==> src/rtl/flag_branch_unit.sv <==
// flag_branch_unit
//   Holds the architectural {Z,V,N} flag register, updated from the ALU by
//   per-opcode write rules. Resolves conditional branches from ID against
//   those flags and issues a one-cycle PC redirect to fetch. A branch that
//   arrives while an older flag-writing instruction is still in flight
//   waits until the ALU retires something or the hazard clears.
//
// Ports
//   clk          in   system clock, all state on rising edge
//   rst_n        in   synchronous active-low reset
//   alu_valid    in   ALU result this cycle belongs to a retiring instruction
//   alu_opcode   in   ALU opcode (ADD SUB XOR RED SLL SRA ROR PADDSB)
//   alu_flags    in   {Z,V,N} produced by the ALU this cycle
//   flag_pend    in   an older flag writer has not yet reached the ALU
//   br_valid     in   branch request from ID
//   br_ready     out  unit accepts a branch this cycle
//   br_cond      in   condition code
//   br_target    in   taken address
//   br_fallthru  in   not-taken address (PC+2)
//   flags_q      out  architectural {Z,V,N}
//   redirect     out  one-cycle pulse: load redirect_pc into PC
//   redirect_pc  out  next PC for the resolved branch
//   br_taken     out  resolved outcome, valid with redirect

module flag_branch_unit #(
  parameter int          PC_W        = 16,
  parameter logic [2:0]  RESET_FLAGS = 3'b000
) (
  input  logic            clk,
  input  logic            rst_n,
  input  logic            alu_valid,
  input  logic [2:0]      alu_opcode,
  input  logic [2:0]      alu_flags,
  input  logic            flag_pend,
  input  logic            br_valid,
  output logic            br_ready,
  input  logic [2:0]      br_cond,
  input  logic [PC_W-1:0] br_target,
  input  logic [PC_W-1:0] br_fallthru,
  output logic [2:0]      flags_q,
  output logic            redirect,
  output logic [PC_W-1:0] redirect_pc,
  output logic            br_taken
);

  typedef enum logic [1:0] {
    IDLE = 2'd0,
    WAIT = 2'd1,
    RESP = 2'd2
  } state_t;

  localparam logic [2:0] OP_ADD    = 3'b000;
  localparam logic [2:0] OP_SUB    = 3'b001;
  localparam logic [2:0] OP_XOR    = 3'b010;
  localparam logic [2:0] OP_SLL    = 3'b100;
  localparam logic [2:0] OP_SRA    = 3'b101;
  localparam logic [2:0] OP_ROR    = 3'b110;
  localparam logic [2:0] CC_UNCOND = 3'b111;

  state_t            r_state;
  state_t            w_nextState;
  logic [2:0]        r_flags;
  logic [2:0]        r_cond;
  logic [PC_W-1:0]   r_target;
  logic [PC_W-1:0]   r_fallthru;
  logic              r_taken;
  logic [PC_W-1:0]   r_redirectPc;

  logic [2:0]        w_effFlags;
  logic [2:0]        w_selCond;
  logic [PC_W-1:0]   w_selTarget;
  logic [PC_W-1:0]   w_selFallthru;
  logic              w_taken;
  logic              w_resolve;
  logic              w_capture;

  // Flags are {Z,V,N}: bit 2 is Z, bit 1 is V, bit 0 is N.
  function automatic logic condMet(input logic [2:0] cond, input logic [2:0] f);
    logic z, v, n;
    z = f[2];
    v = f[1];
    n = f[0];
    case (cond)
      3'b000:  condMet = !z;
      3'b001:  condMet = z;
      3'b010:  condMet = !z && !n;
      3'b011:  condMet = n;
      3'b100:  condMet = z || (!z && !n);
      3'b101:  condMet = z || n;
      3'b110:  condMet = v;
      default: condMet = 1'b1;
    endcase
  endfunction

  // Effective flags: the register value with this cycle's ALU write applied,
  // so a branch resolving alongside a flag writer sees the new flags.
  always_comb begin
    w_effFlags = r_flags;
    if (alu_valid) begin
      case (alu_opcode)
        OP_ADD, OP_SUB:                 w_effFlags = alu_flags;
        OP_XOR, OP_SLL, OP_SRA, OP_ROR: w_effFlags = {alu_flags[2], r_flags[1:0]};
        default:                        w_effFlags = r_flags;
      endcase
    end
  end

  // In WAIT the branch comes from the captured copy; otherwise straight from ID.
  always_comb begin
    w_selCond     = (r_state == WAIT) ? r_cond     : br_cond;
    w_selTarget   = (r_state == WAIT) ? r_target   : br_target;
    w_selFallthru = (r_state == WAIT) ? r_fallthru : br_fallthru;
    w_taken       = condMet(w_selCond, w_effFlags);
  end

  // Next-state and handshake logic. Unconditional branches never wait since
  // they do not depend on the flags.
  always_comb begin
    w_nextState = r_state;
    br_ready    = 1'b0;
    w_resolve   = 1'b0;
    w_capture   = 1'b0;
    case (r_state)
      IDLE: begin
        br_ready = 1'b1;
        if (br_valid) begin
          if (!flag_pend || (br_cond == CC_UNCOND)) begin
            w_resolve   = 1'b1;
            w_nextState = RESP;
          end else begin
            w_capture   = 1'b1;
            w_nextState = WAIT;
          end
        end
      end
      WAIT: begin
        if (alu_valid || !flag_pend) begin
          w_resolve   = 1'b1;
          w_nextState = RESP;
        end
      end
      RESP: begin
        w_nextState = IDLE;
      end
      default: begin
        w_nextState = IDLE;
      end
    endcase
  end

  // State, flag register and the registered branch result. Flag writes go on
  // in every state; branch activity never blocks them.
  always_ff @(posedge clk) begin
    if (!rst_n) begin
      r_state      <= IDLE;
      r_flags      <= RESET_FLAGS;
      r_cond       <= 3'b000;
      r_target     <= '0;
      r_fallthru   <= '0;
      r_taken      <= 1'b0;
      r_redirectPc <= '0;
    end else begin
      r_state <= w_nextState;
      r_flags <= w_effFlags;
      if (w_capture) begin
        r_cond     <= br_cond;
        r_target   <= br_target;
        r_fallthru <= br_fallthru;
      end
      if (w_resolve) begin
        r_taken      <= w_taken;
        r_redirectPc <= w_taken ? w_selTarget : w_selFallthru;
      end
    end
  end

  assign flags_q     = r_flags;
  assign redirect    = (r_state == RESP);
  assign redirect_pc = r_redirectPc;
  assign br_taken    = r_taken;

endmodule

==> config.mk <==
export PLATFORM = ihp-sg13g2
export DESIGN_NAME = flag_branch_unit
export DESIGN_NICKNAME = d
export VERILOG_FILES = /design/src/rtl/flag_branch_unit.sv
export SDC_FILE = /design/constraint.sdc
export NUM_CORES = 1
export LEC_CHECK = 0
export BUFFER_PORTS_ARGS = -buffer_cell sg13g2_buf_2
export CAP_MARGIN = 20
export CORE_UTILIZATION = 38
export CTS_BUF_LIST = sg13g2_buf_4
export DETAILED_ROUTE_END_ITERATION = 16
export GPL_TIMING_DRIVEN = 0
export PLACE_DENSITY_LB_ADDON = 0.25
export SYNTH_ARGS = -nofsm -noshare
export SYNTH_HDL_FRONTEND = slang
export SYNTH_SLANG_ARGS = --single-unit
==> constraint.sdc <==
create_clock -name clk -period 2.3 [get_ports clk]
set_input_delay 0.575 -clock clk [delete_from_list [all_inputs] [get_ports clk]]
set_output_delay 0.575 -clock clk [all_outputs]
set_load 0.1 [all_outputs]
==> out/metrics.csv, run 1 <==
stage,metric,value,unit
sta,slew_headroom,84.4,%
setup_path,slowest_stage,buf_1,
route,totalWireLength,10.7,mm
sta,fin_ws,289,ps
cells_and_area,regArea,2790,um2
place,place.gp.congestion,0.491,
synth,seq_area_frac_synth,51.1,%
job,cap_violations,0,
sta,drv_fanout,1,
cells_and_area,nNetsFinal,456,
floorplanning,die_h,155,um
setup_path,end_kind,flop,
route,vias,2191,
cells_and_area,syn_to_final_growth,25.4,%
cells_and_area,n_fill_cell,832,
clock_network,clock_latency,290,ps
hold_path,hold_path_depth,2,
outcome,violations,fanout limit,
setup_path,crit_path_start_kind,flop,
power,ir_drop,5350,uV
route,routedWlPerCell,25.8,um
synth,synthDistinctLibCells,23,
synth,syn_avg_cell_area,21.3,um2
sta,skew,9.79,ps
floorplanning,tapCellCount,0,
cells_and_area,multi_input_area,2420,um2
clock_network,cts_root_buf,buf_4,
global_routing,antenna_found_initial,0,
synth,netlist_area,5460,um2
setup_path,crit_fanout,8,
synth,postSynthCellCount,256,
synth,synth_simple_gate_area_share,14.2,%
setup_path,cpMostUsedCell,buf_4,
route,drt-pass1-iter-count,4,
synth,synth-xor-area-share,0,%
clock_network,cts.sinks,57,
sta,hold_violations,0,
cells_and_area,drive_gt1_share,21.2,%
setup_path,worstPathCellList,"nand2b_1, buf_4, buf_4, buf_2, nor2_1, nor4_1, a21o_1, buf_4, buf_16, buf_1, mux4_1, a21o_1",
global_routing,grt_pass1_vias,2419,
outcome,status,finished with violations,
floorplanning,design.core.area,14000,um2
clock_network,hold_buffers,0,
sta,rsz0062_at_grt,false,
clock_network,cts_tree,done,
synth,synth-seq-cells,57,
floorplanning,initial_core_util,39.0,%
sta,max_slew.worst_pin.slew,392,ps
setup_path,worst_r2r_path_depth,12,
clock_network,htreeDepth,4,
sta,tns,0,ps
floorplanning,fp-row-count,31,
global_routing,grt_max_degree,17,
setup_path,crit_type,reg2reg,
route,vias_per_cell,5.28,
sta,fmax,0.497,GHz
place,dp_hpwl,8.41,mm
place,port_buffers,66,
floorplanning,ios,68,
synth,muxShareOfSynthArea,23.5,%
sta,report.final.slew_viol_count,0,
power,powerDensity,344,nW/um2
sta,finalSetupViolations,0,
place,dpl_worst_slack,32.2,ps
setup_path,critPathMaxStageDelay,220,ps
clock_network,clockBufferDepth,2,
cells_and_area,final_util,48.9,%
route,ant_nets,0,
setup_path,cp.required,2470,ps
clock_network,cts_made_buffers,17,
synth,yosysWarnings,1,
global_routing,grt_pass1_wl,16.6,mm
global_routing,gr-total-overflow,0,
hold_path,hold_class,reg2reg,
sta,period_share,87.5,%
floorplanning,die-area,24000,um2
global_routing,grt_use_total,6.50,%
setup_path,worst_ep_arrival_time,2180,ps
synth,synth_comb_area_leader,multiplexers,
sta,whs,346,ps
synth,synth_compound_gate_area_share,6.78,%
route,post-route-drc-count,0,
power,p_leak,482,nW
route,drt_iter0_drc,122,
clock_network,clk_pin_slew,40,ps
sta,fin_crit,2010,ps
cells_and_area,diodes,0,
floorplanning,die_w,155,um
==> report_power, final <==
part	total (mW)	switching, mW	internal [mW]
Combinational	0.392	0.224	0.168
Clock	0.536	0.258	0.277
Sequential	1.43	0.0176	1.41
Total	2.36	0.500	1.86
==> cell usage after synthesis <==
| master | n | area (um2) |
|---|---|---|
| a21o_1 | 19 | 241 |
| a21oi_1 | 5 | 45.4 |
| a221oi_1 | 2 | 29.0 |
| and2_1 | 57 | 517 |
| and3_1 | 2 | 25.4 |
| buf_1 | 13 | 94.3 |
| buf_16 | 1 | 45.4 |
| buf_4 | 3 | 43.5 |
| dfrbpq_1 | 57 | 2790 |
| inv_1 | 10 | 54.4 |
| mux2_1 | 37 | 671 |
| mux4_1 | 16 | 610 |
| nand2_1 | 4 | 29.0 |
| nand2b_1 | 2 | 18.1 |
| nand3_1 | 2 | 18.1 |
| nand4_1 | 1 | 10.9 |
| nor2_1 | 8 | 58.1 |
| nor2b_1 | 5 | 45.4 |
| nor3_1 | 1 | 9.07 |
| nor4_1 | 3 | 32.7 |
| o21ai_1 | 6 | 54.4 |
| or2_1 | 1 | 9.07 |
| tiehi | 1 | 7.26 |
==> placed cells by master, fill, tap and decap left out <==
master / count
a21o_1: 19
a21oi_1: 5
a221oi_1: 2
and2_1: 57
and3_1: 2
buf_1: 25
buf_16: 1
buf_2: 67
buf_4: 20
dfrbpq_1: 57
inv_1: 17
mux2_1: 37
mux4_1: 16
nand2_1: 4
nand2b_1: 2
nand3_1: 2
nand4_1: 1
nor2_1: 8
nor2b_1: 5
nor3_1: 1
nor4_1: 3
o21ai_1: 6
or2_1: 1
tiehi: 57
==> through the flow <==
step / power, mW / cells / cell area (um2)
6_report: 2.36 / 415 / 6850
3_5_place_dp: 1.84 / 391 / 6560
5_1_grt: 2.45 / 415 / 6850
3_3_place_gp: 1.83 / 378 / 6470
4_1_cts: 2.37 / 415 / 6850
2_1_floorplan: 1.74 / 312 / 5870
==> timing repair <==
action / CTS / global route
gates resized for setup: 0 / 1
endpoints found under the setup margin: 0 / 7
setup buffers: 0 / 0
==> area by class of cell <==
type,instances,share of cell area (%)
plain buffers,17,2.68
clock buffers,17,3.60
clock inverters,7,0.556
inverters,10,0.795
multi-input cells,171,35.4
flip-flops and latches,57,40.8
tie cells,57,6.04
repair buffers,79,10.1
==> layer usage <==
layer	GRT usage, %	wire length, um	up-vias	part of all wire (%)
Metal5	0	0	-	0
Metal4	0	197	0	1.8
Metal3	10.3	4680	29	44
Metal2	16.3	5830	945	54
Metal1	-	-	1217	-
==> kinds of logic (layout without fill, tap and decap cells) <==
| kind of cell | count (synthesis) | in the layout |
|---|---|---|
| AND/OR/NAND/NOR | 86 | 86 |
| flip-flops | 57 | 57 |
| multiplexers | 53 | 53 |
| AO/OA/AOI/OAI | 32 | 32 |
| buffers and inverters | 27 | 130 |
| other | 1 | 57 |
==> flip-flops by register name, indices dropped and copies added, names as in the netlist <==
register / count
r_target: 16
flags_q: 3
r_fallthru: 16
r_state: 2
r_cond: 3
br_taken: 1
redirect_pc: 16
==> critical path: cells and delay by family (launching register included) <==
kind | cells | cell delay (ps)
flops | 1 | 210
simple gates | 3 | 360
mux | 1 | 190
compound gates | 2 | 270
buf+inv | 6 | 880
==> final timing paths <==
path / from / end / slack, ps
worst min-delay path: redirect_pc[7] / redirect_pc[7] / 350
worst min register to register: redirect_pc[7] / redirect_pc[7] / 350
worst max-delay path: r_state[1] / redirect_pc[1] / 290
worst max register to register: r_state[1] / redirect_pc[1] / 290
Note: power is estimated with default switching activity, not from simulation.
==> run 2: changes to the inputs <==
--- a/config.mk
+++ b/config.mk
@@ -7,11 +7,14 @@
 export LEC_CHECK = 0
 export BUFFER_PORTS_ARGS = -buffer_cell sg13g2_buf_2
 export CAP_MARGIN = 20
+export CELL_PAD_IN_SITES_DETAIL_PLACEMENT = 1
+export CELL_PAD_IN_SITES_GLOBAL_PLACEMENT = 2
 export CORE_UTILIZATION = 38
 export CTS_BUF_LIST = sg13g2_buf_4
 export DETAILED_ROUTE_END_ITERATION = 16
 export GPL_TIMING_DRIVEN = 0
 export PLACE_DENSITY_LB_ADDON = 0.25
+export SETUP_SLACK_MARGIN = 0.5
 export SYNTH_ARGS = -nofsm -noshare
 export SYNTH_HDL_FRONTEND = slang
 export SYNTH_SLANG_ARGS = --single-unit
==> run 2 against run 1 <==
Against the previous run: the run still ends with fanout limit unresolved; final area rose by 1.1%; global-route usage is 0.13 points higher; clock skew down 5.3 ps; non-clock buffer count stayed put; clock power shrank 1%; setup slack better by 300 ps; flip-flop and latch count stayed put; sequential power about the same; die area did not move; critical path depth fell by 1; wire length up 4.0%; critical path type is now in2reg; critical endpoint is now redirect_pc[0]; largest power group unchanged; highest routed layer unchanged.
==> out/metrics.csv, run 2 (same netlist as run 1, synthesis figures left out) <==
stage,metric,value,unit,change
outcome,status,finished with violations,,unchanged
outcome,violations,fanout limit,,unchanged
floorplanning,design.core.area,14000,um2,unchanged
setup_path,cp.required,2460,ps,was 2470 ps
floorplanning,initial_core_util,39.0,%,unchanged
floorplanning,ios,68,,unchanged
global_routing,grt_max_degree,17,,unchanged
sta,report.final.slew_viol_count,0,,unchanged
sta,finalSetupViolations,0,,unchanged
sta,fmax,0.584,GHz,was 0.497 GHz
route,vias,2190,,"was 2,191"
sta,fin_ws,589,ps,was 289 ps
route,post-route-drc-count,0,,unchanged
cells_and_area,final_cell_mix,"buf_2, and2_1, tiehi",,"was buf_2, and2_1, dfrbpq_1, tiehi, mux2_1"
cells_and_area,diodes,0,,unchanged
global_routing,grt_pass1_vias,2465,,"was 2,419"
global_routing,grt_pass1_wl,17.1,mm,was 16.6 mm
place,dpl_worst_slack,-9.01,ps,was 32.2 ps
cells_and_area,final_common_cell,buf_2,,unchanged
sta,hold_violations,0,,unchanged
sta,period_share,74.4,%,was 87.5%
hold_path,hold_path_depth,2,,unchanged
hold_path,hold_class,reg2reg,,unchanged
setup_path,crit_path_start_kind,input port,,was flop
sta,max_slew.worst_pin.slew,277,ps,was 392 ps
sta,rsz0062_at_grt,false,,unchanged
power,powerDensity,342,nW/um2,was 344 nW/um2
power,finalPower,2.36,mW,about the same
sta,skew,4.45,ps,was 9.79 ps
place,dp_hpwl,8.80,mm,was 8.41 mm
cells_and_area,final_util,49.4,%,was 48.9%
clock_network,cts_tree,done,,unchanged
route,routedWlPerCell,26.8,um,was 25.8 um
global_routing,grt_use_total,6.62,%,was 6.50%
floorplanning,die-area,24000,um2,unchanged
place,place.gp.congestion,0.488,,was 0.491
route,drt_iter0_drc,80,,was 122
setup_path,worst_r2r_path_depth,11,,was 12
setup_path,end_kind,flop,,unchanged
floorplanning,tapCellCount,0,,unchanged
cells_and_area,syn_to_final_growth,26.7,%,was 25.4%
clock_network,hold_buffers,0,,unchanged
power,p_leak,446,nW,was 482 nW
setup_path,worst_ep_arrival_time,1870,ps,was 2180 ps
clock_network,cts_root_buf,buf_4,,unchanged
cells_and_area,nNetsFinal,456,,unchanged
job,cap_violations,0,,unchanged
global_routing,antenna_found_initial,0,,unchanged
floorplanning,die_w,155,um,unchanged
cells_and_area,drive_gt1_share,24.1,%,was 21.2%
route,vias_per_cell,5.28,,about the same
route,totalWireLength,11.1,mm,was 10.7 mm
setup_path,crit_fanout,8,,unchanged
setup_path,crit_type,in2reg,,was reg2reg
clock_network,cts.sinks,57,,unchanged
sta,fin_crit,1710,ps,was 2010 ps
clock_network,clock_latency,280,ps,was 290 ps
floorplanning,die_h,155,um,unchanged
clock_network,clk_pin_slew,40,ps,about the same
sta,drv_fanout,1,,unchanged
place,port_buffers,66,,unchanged
clock_network,cts_setup_buffers,0,,unchanged
global_routing,gr-total-overflow,0,,unchanged
sta,slew_headroom,89.0,%,was 84.4%
route,ant_nets,0,,unchanged
floorplanning,fp-row-count,31,,unchanged
clock_network,cts_made_buffers,17,,unchanged
route,drt-pass1-iter-count,4,,unchanged
clock_network,clockBufferDepth,2,,unchanged
clock_network,htreeDepth,4,,unchanged
power,ir_drop,2660,uV,was 5350 uV
-- run 2: changes by cell type in the layout (fill, tap and decap cells not counted), moves of 2 or more --
cell / previous run / this run
nor2_1: 8 / 6
nor2b_2: 0 / 2
nor2_2: 0 / 2
buf_2: 67 / 70
buf_8: 0 / 2
nor2b_1: 5 / 3
buf_1: 25 / 20
-- run 2: power breakdown --
part / internal, mW / switching (mW)
logic: 0.175 / 0.228
clock network: 0.277 / 0.251
registers: 1.41 / 0.0186
-- run 2: worst paths after layout --
kind                   from  slack [ps]              to
max               alu_valid         590  redirect_pc[0]
min          redirect_pc[8]         350  redirect_pc[8]
max reg2reg      r_state[1]         600  redirect_pc[0]
min reg2reg  redirect_pc[8]         350  redirect_pc[8]
-- run 2: what timing repair did --
item / CTS / global route
gates resized for setup: 8 / 8
setup endpoints to repair: 23 / 15
hold endpoints to repair: 0 / 0
-- run 2: layout make-up --
class,count,area (um2)
clock inverter,7,38.1
inverter,10,54.4
clock buffer,17,247
timing repair buffer,79,724
multi-input combinational,171,2460
fill,928,7090
buffer,17,192
sequential,57,2790
tie,57,414
-- run 2: routing by layer --
layer	wire (um)	global-route usage [%]	up-vias	part of all wire, %
Metal1	-	-	1208	-
Metal2	6420	17.8	972	58
Metal3	4660	9.67	10	42
Metal4	55	0	0	0.49
Metal5	0	0	-	0
-- run 2: stage by stage --
step	instance area (um2)	hold WS (ps)	TNS (ps)	std cells
3_3_place_gp	6470	335	0	378
2_1_floorplan	5870	342	0	312
5_1_grt	6920	361	0	415
4_1_cts	6890	349	0	415
6_report	6920	347	0	415
3_5_place_dp	6560	336	-19.0	391
-- run 2: critical path: stages --
cell	delay [ps]
buf_2	90
nor2b_2	140
and3_1	150
nor4_1	70
nor4_2	130
a21o_1	150
buf_8	100
buf_16	80
buf_4	130
mux4_1	150
a21o_1	120
==> run 3: changes to the inputs <==
==> constraint.sdc (replaced) <==
create_clock -name clk -period 1.8 [get_ports clk]
set_input_delay 0.45 -clock clk [delete_from_list [all_inputs] [get_ports clk]]
set_output_delay 0.45 -clock clk [all_outputs]
set_load 0.1 [all_outputs]
==> run 3 against run 2 <==
Against the previous run: the run still ends with fanout limit unresolved; wire length grew 5.1%; critical path type is now reg2reg; worst hold slack barely moved; first-iteration DRC count increased by 1.3%; die area did not move; cell count rose by 6.5%; clock-buffer cell count unchanged; clock skew grew 4.1 ps; highest routed layer unchanged; critical path depth rose by 1.
==> out/metrics.csv, run 3 (same netlist as run 1, synthesis figures left out) <==
stage,metric,value,unit,change
setup_path,rrSetupSlack,270,ps,was 600 ps
global_routing,grt_max_degree,17,,unchanged
global_routing,grt_use_total,6.99,%,was 6.62%
setup_path,end_kind,flop,,unchanged
clock_network,clock_latency,280,ps,about the same
power,powerDensity,422,nW/um2,was 342 nW/um2
floorplanning,tapCellCount,0,,unchanged
floorplanning,die_h,155,um,unchanged
floorplanning,initial_core_util,39.0,%,unchanged
setup_path,worst_ep_arrival_time,1700,ps,was 1870 ps
cells_and_area,diodes,0,,unchanged
floorplanning,fp-row-count,31,,unchanged
route,vias,2279,,"was 2,190"
hold_path,min_from,redirect_pc[8],,unchanged
sta,fin_crit,1530,ps,
cells_and_area,nNetsFinal,475,,was 456
clock_network,cts.sinks,57,,unchanged
sta,report.final.slew_viol_count,0,,unchanged
cells_and_area,fin_cells,442,,was 415
sta,finalSetupViolations,0,,unchanged
setup_path,cp.required,1970,ps,was 2460 ps
sta,whs,347,ps,about the same
floorplanning,ios,68,,unchanged
sta,skew,8.54,ps,was 4.45 ps
setup_path,critPathMaxStageDelay,180,ps,was 150 ps
setup_path,cp_top_family,buffers and inverters,,was simple AND/OR/NAND/NOR gates
floorplanning,die_w,155,um,unchanged
setup_path,timing.rr.start,r_state[1],,unchanged
power,finalPower,3.15,mW,was 2.36 mW
setup_path,worstPathCellList,"nand2b_1, buf_8, mux2_2, buf_1, nor2_1, a221oi_1, a21o_1, buf_8, buf_16, buf_4, mux4_1, a21o_1",,"was buf_2, nor2b_2, and3_1, nor4_1, nor4_2, a21o_1, buf_8, buf_16, buf_4, mux4_1, a21o_1"
clock_network,cts_tree,done,,unchanged
sta,max_slew.worst_pin.slew,220,ps,was 277 ps
cells_and_area,syn_to_final_growth,36.9,%,was 26.7%
place,place.gp.congestion,0.507,,was 0.488
hold_path,hold_class,reg2reg,,unchanged
clock_network,htreeDepth,4,,unchanged
route,vias_per_cell,5.16,,was 5.28
cells_and_area,final_util,53.4,%,was 49.4%
sta,drv_fanout,1,,unchanged
global_routing,antenna_found_initial,0,,unchanged
setup_path,cp.buffers_inverters,5,,was 4
route,totalWireLength,11.7,mm,was 11.1 mm
route,routedWlPerCell,26.5,um,was 26.8 um
clock_network,cts_made_buffers,17,,unchanged
place,place_area,6660,um2,was 6560 um2
power,seqPwrFrac,58.0,%,was 60.6%
cells_and_area,final_cell_mix,"buf_2, and2_1, tiehi",,unchanged
route,drt_iter0_drc,81,,was 80
place,dp.cells,391,,unchanged
place,port_buffers,66,,unchanged
setup_path,worst_r2r_path_depth,12,,was 11
power,ir_drop,6970,uV,was 2660 uV
setup_path,path_depth,12,,was 11
setup_path,crit_type,reg2reg,,was in2reg
power,p_sw,0.688,mW,was 0.498 mW
clock_network,cts_root_buf,buf_4,,unchanged
power,combPwrFrac,19.0,%,was 17.0%
route,drt-pass1-iter-count,4,,unchanged
global_routing,gr-total-overflow,0,,unchanged
cells_and_area,fin_area,7480,um2,was 6920 um2
hold_path,min_to,redirect_pc[8],,unchanged
power,p_int,2.46,mW,was 1.87 mW
floorplanning,design.core.area,14000,um2,unchanged
power,swShare,21.8,%,was 21.1%
sta,fmax,0.652,GHz,
global_routing,grt_pass1_wl,18.0,mm,was 17.1 mm
power,p_leak,419,nW,was 446 nW
clock_network,clockBufferDepth,2,,unchanged
job,cap_violations,0,,unchanged
setup_path,crit_fanout,5,,was 8
clock_network,clk_pin_slew,40,ps,about the same
sta,slew_headroom,91.2,%,was 89.0%
place,dp_hpwl,8.76,mm,was 8.80 mm
sta,hold_violations,0,,unchanged
outcome,status,finished with violations,,unchanged
floorplanning,die-area,24000,um2,unchanged
outcome,violations,fanout limit,,unchanged
setup_path,crit_path_start_kind,flop,,was input port
global_routing,grt_pass1_vias,2560,,"was 2,465"
setup_path,r2r_end,redirect_pc[1],,was redirect_pc[0]
route,post-route-drc-count,0,,unchanged
route,ant_nets,0,,unchanged
power,clockPowerShare,23.0,%,was 22.3%
sta,period_share,85.2,%,
setup_path,slowest_stage,dfrbpq_2,,was and3_1
cells_and_area,drive_gt1_share,26.7,%,was 24.1%
hold_path,hold_path_depth,2,,unchanged
cells_and_area,final_common_cell,buf_2,,unchanged
sta,rsz0062_at_grt,true,,was false
-- run 3: cell types whose count changed in the layout (fill, tap and decap cells not counted), moves of 2 or more --
cell / previous run / this run
buf_2: 70 / 67
inv_1: 17 / 25
buf_1: 20 / 28
buf_8: 2 / 9
dfrbpq_1: 56 / 54
dfrbpq_2: 1 / 3
buf_16: 1 / 7
-- run 3: power groups by stage --
stage | Sequential, mW | Clock [mW] | Combinational, mW
after global routing | 1.83 | 0.812 | 0.639
after CTS | 1.83 | 0.744 | 0.569
final | 1.83 | 0.724 | 0.599
after detailed placement | 1.85 | 0 | 0.521
after floorplan | 1.96 | 0 | 0.272
after global placement | 1.85 | 0 | 0.507
-- run 3: cell type report --
class | instances | area, um2
plain buffers | 17 | 319
clock buffers | 17 | 247
clock inverters | 15 | 81.6
fillers | 896 | 6530
inverters | 10 | 54.4
multi-input cells | 171 | 2480
flip-flops and latches | 57 | 2800
tie cells | 57 | 414
repair buffers | 98 | 1080
-- run 3: how the worst max path moves through the flow --
stage               startpoint               to
global placement    br_cond[0]   redirect_pc[4]
CTS                 r_state[1]   redirect_pc[4]
detailed placement  r_state[1]  redirect_pc[13]
floorplan            alu_valid   redirect_pc[0]
global route        r_state[1]  redirect_pc[13]
finish              r_state[1]   redirect_pc[1]
-- run 3: per-layer routing --
layer   wire, um  global-route usage (%)  up-vias
Metal1         -                       -     1260
Metal2      6790                    18.2     1015
Metal3      4890                    10.6        4
Metal4        18                       0        0
Metal5         0                       0        -
-- run 3: timing repair --
item                       in CTS  in global routing
hold buffers                    0                  0
pin swaps                       5                  3
setup buffers                  12                  7
setup endpoints to repair      43                 42
gates resized for setup        28                 16
-- run 3: tightest hold or removal path, delay by kind of cell (launching register included) --
| kind | cells | cell delay, ps |
|---|---|---|
| compound gates | 1 | 70 |
| flops | 1 | 180 |
| simple gates | 1 | 70 |
-- run 3: per-stage QoR --
step	setup WS, ps	TNS [ps]
5_1_grt	127	0
4_1_cts	284	0
2_1_floorplan	310	0
3_3_place_gp	6.05	0
6_report	266	0
3_5_place_dp	-292	-4710
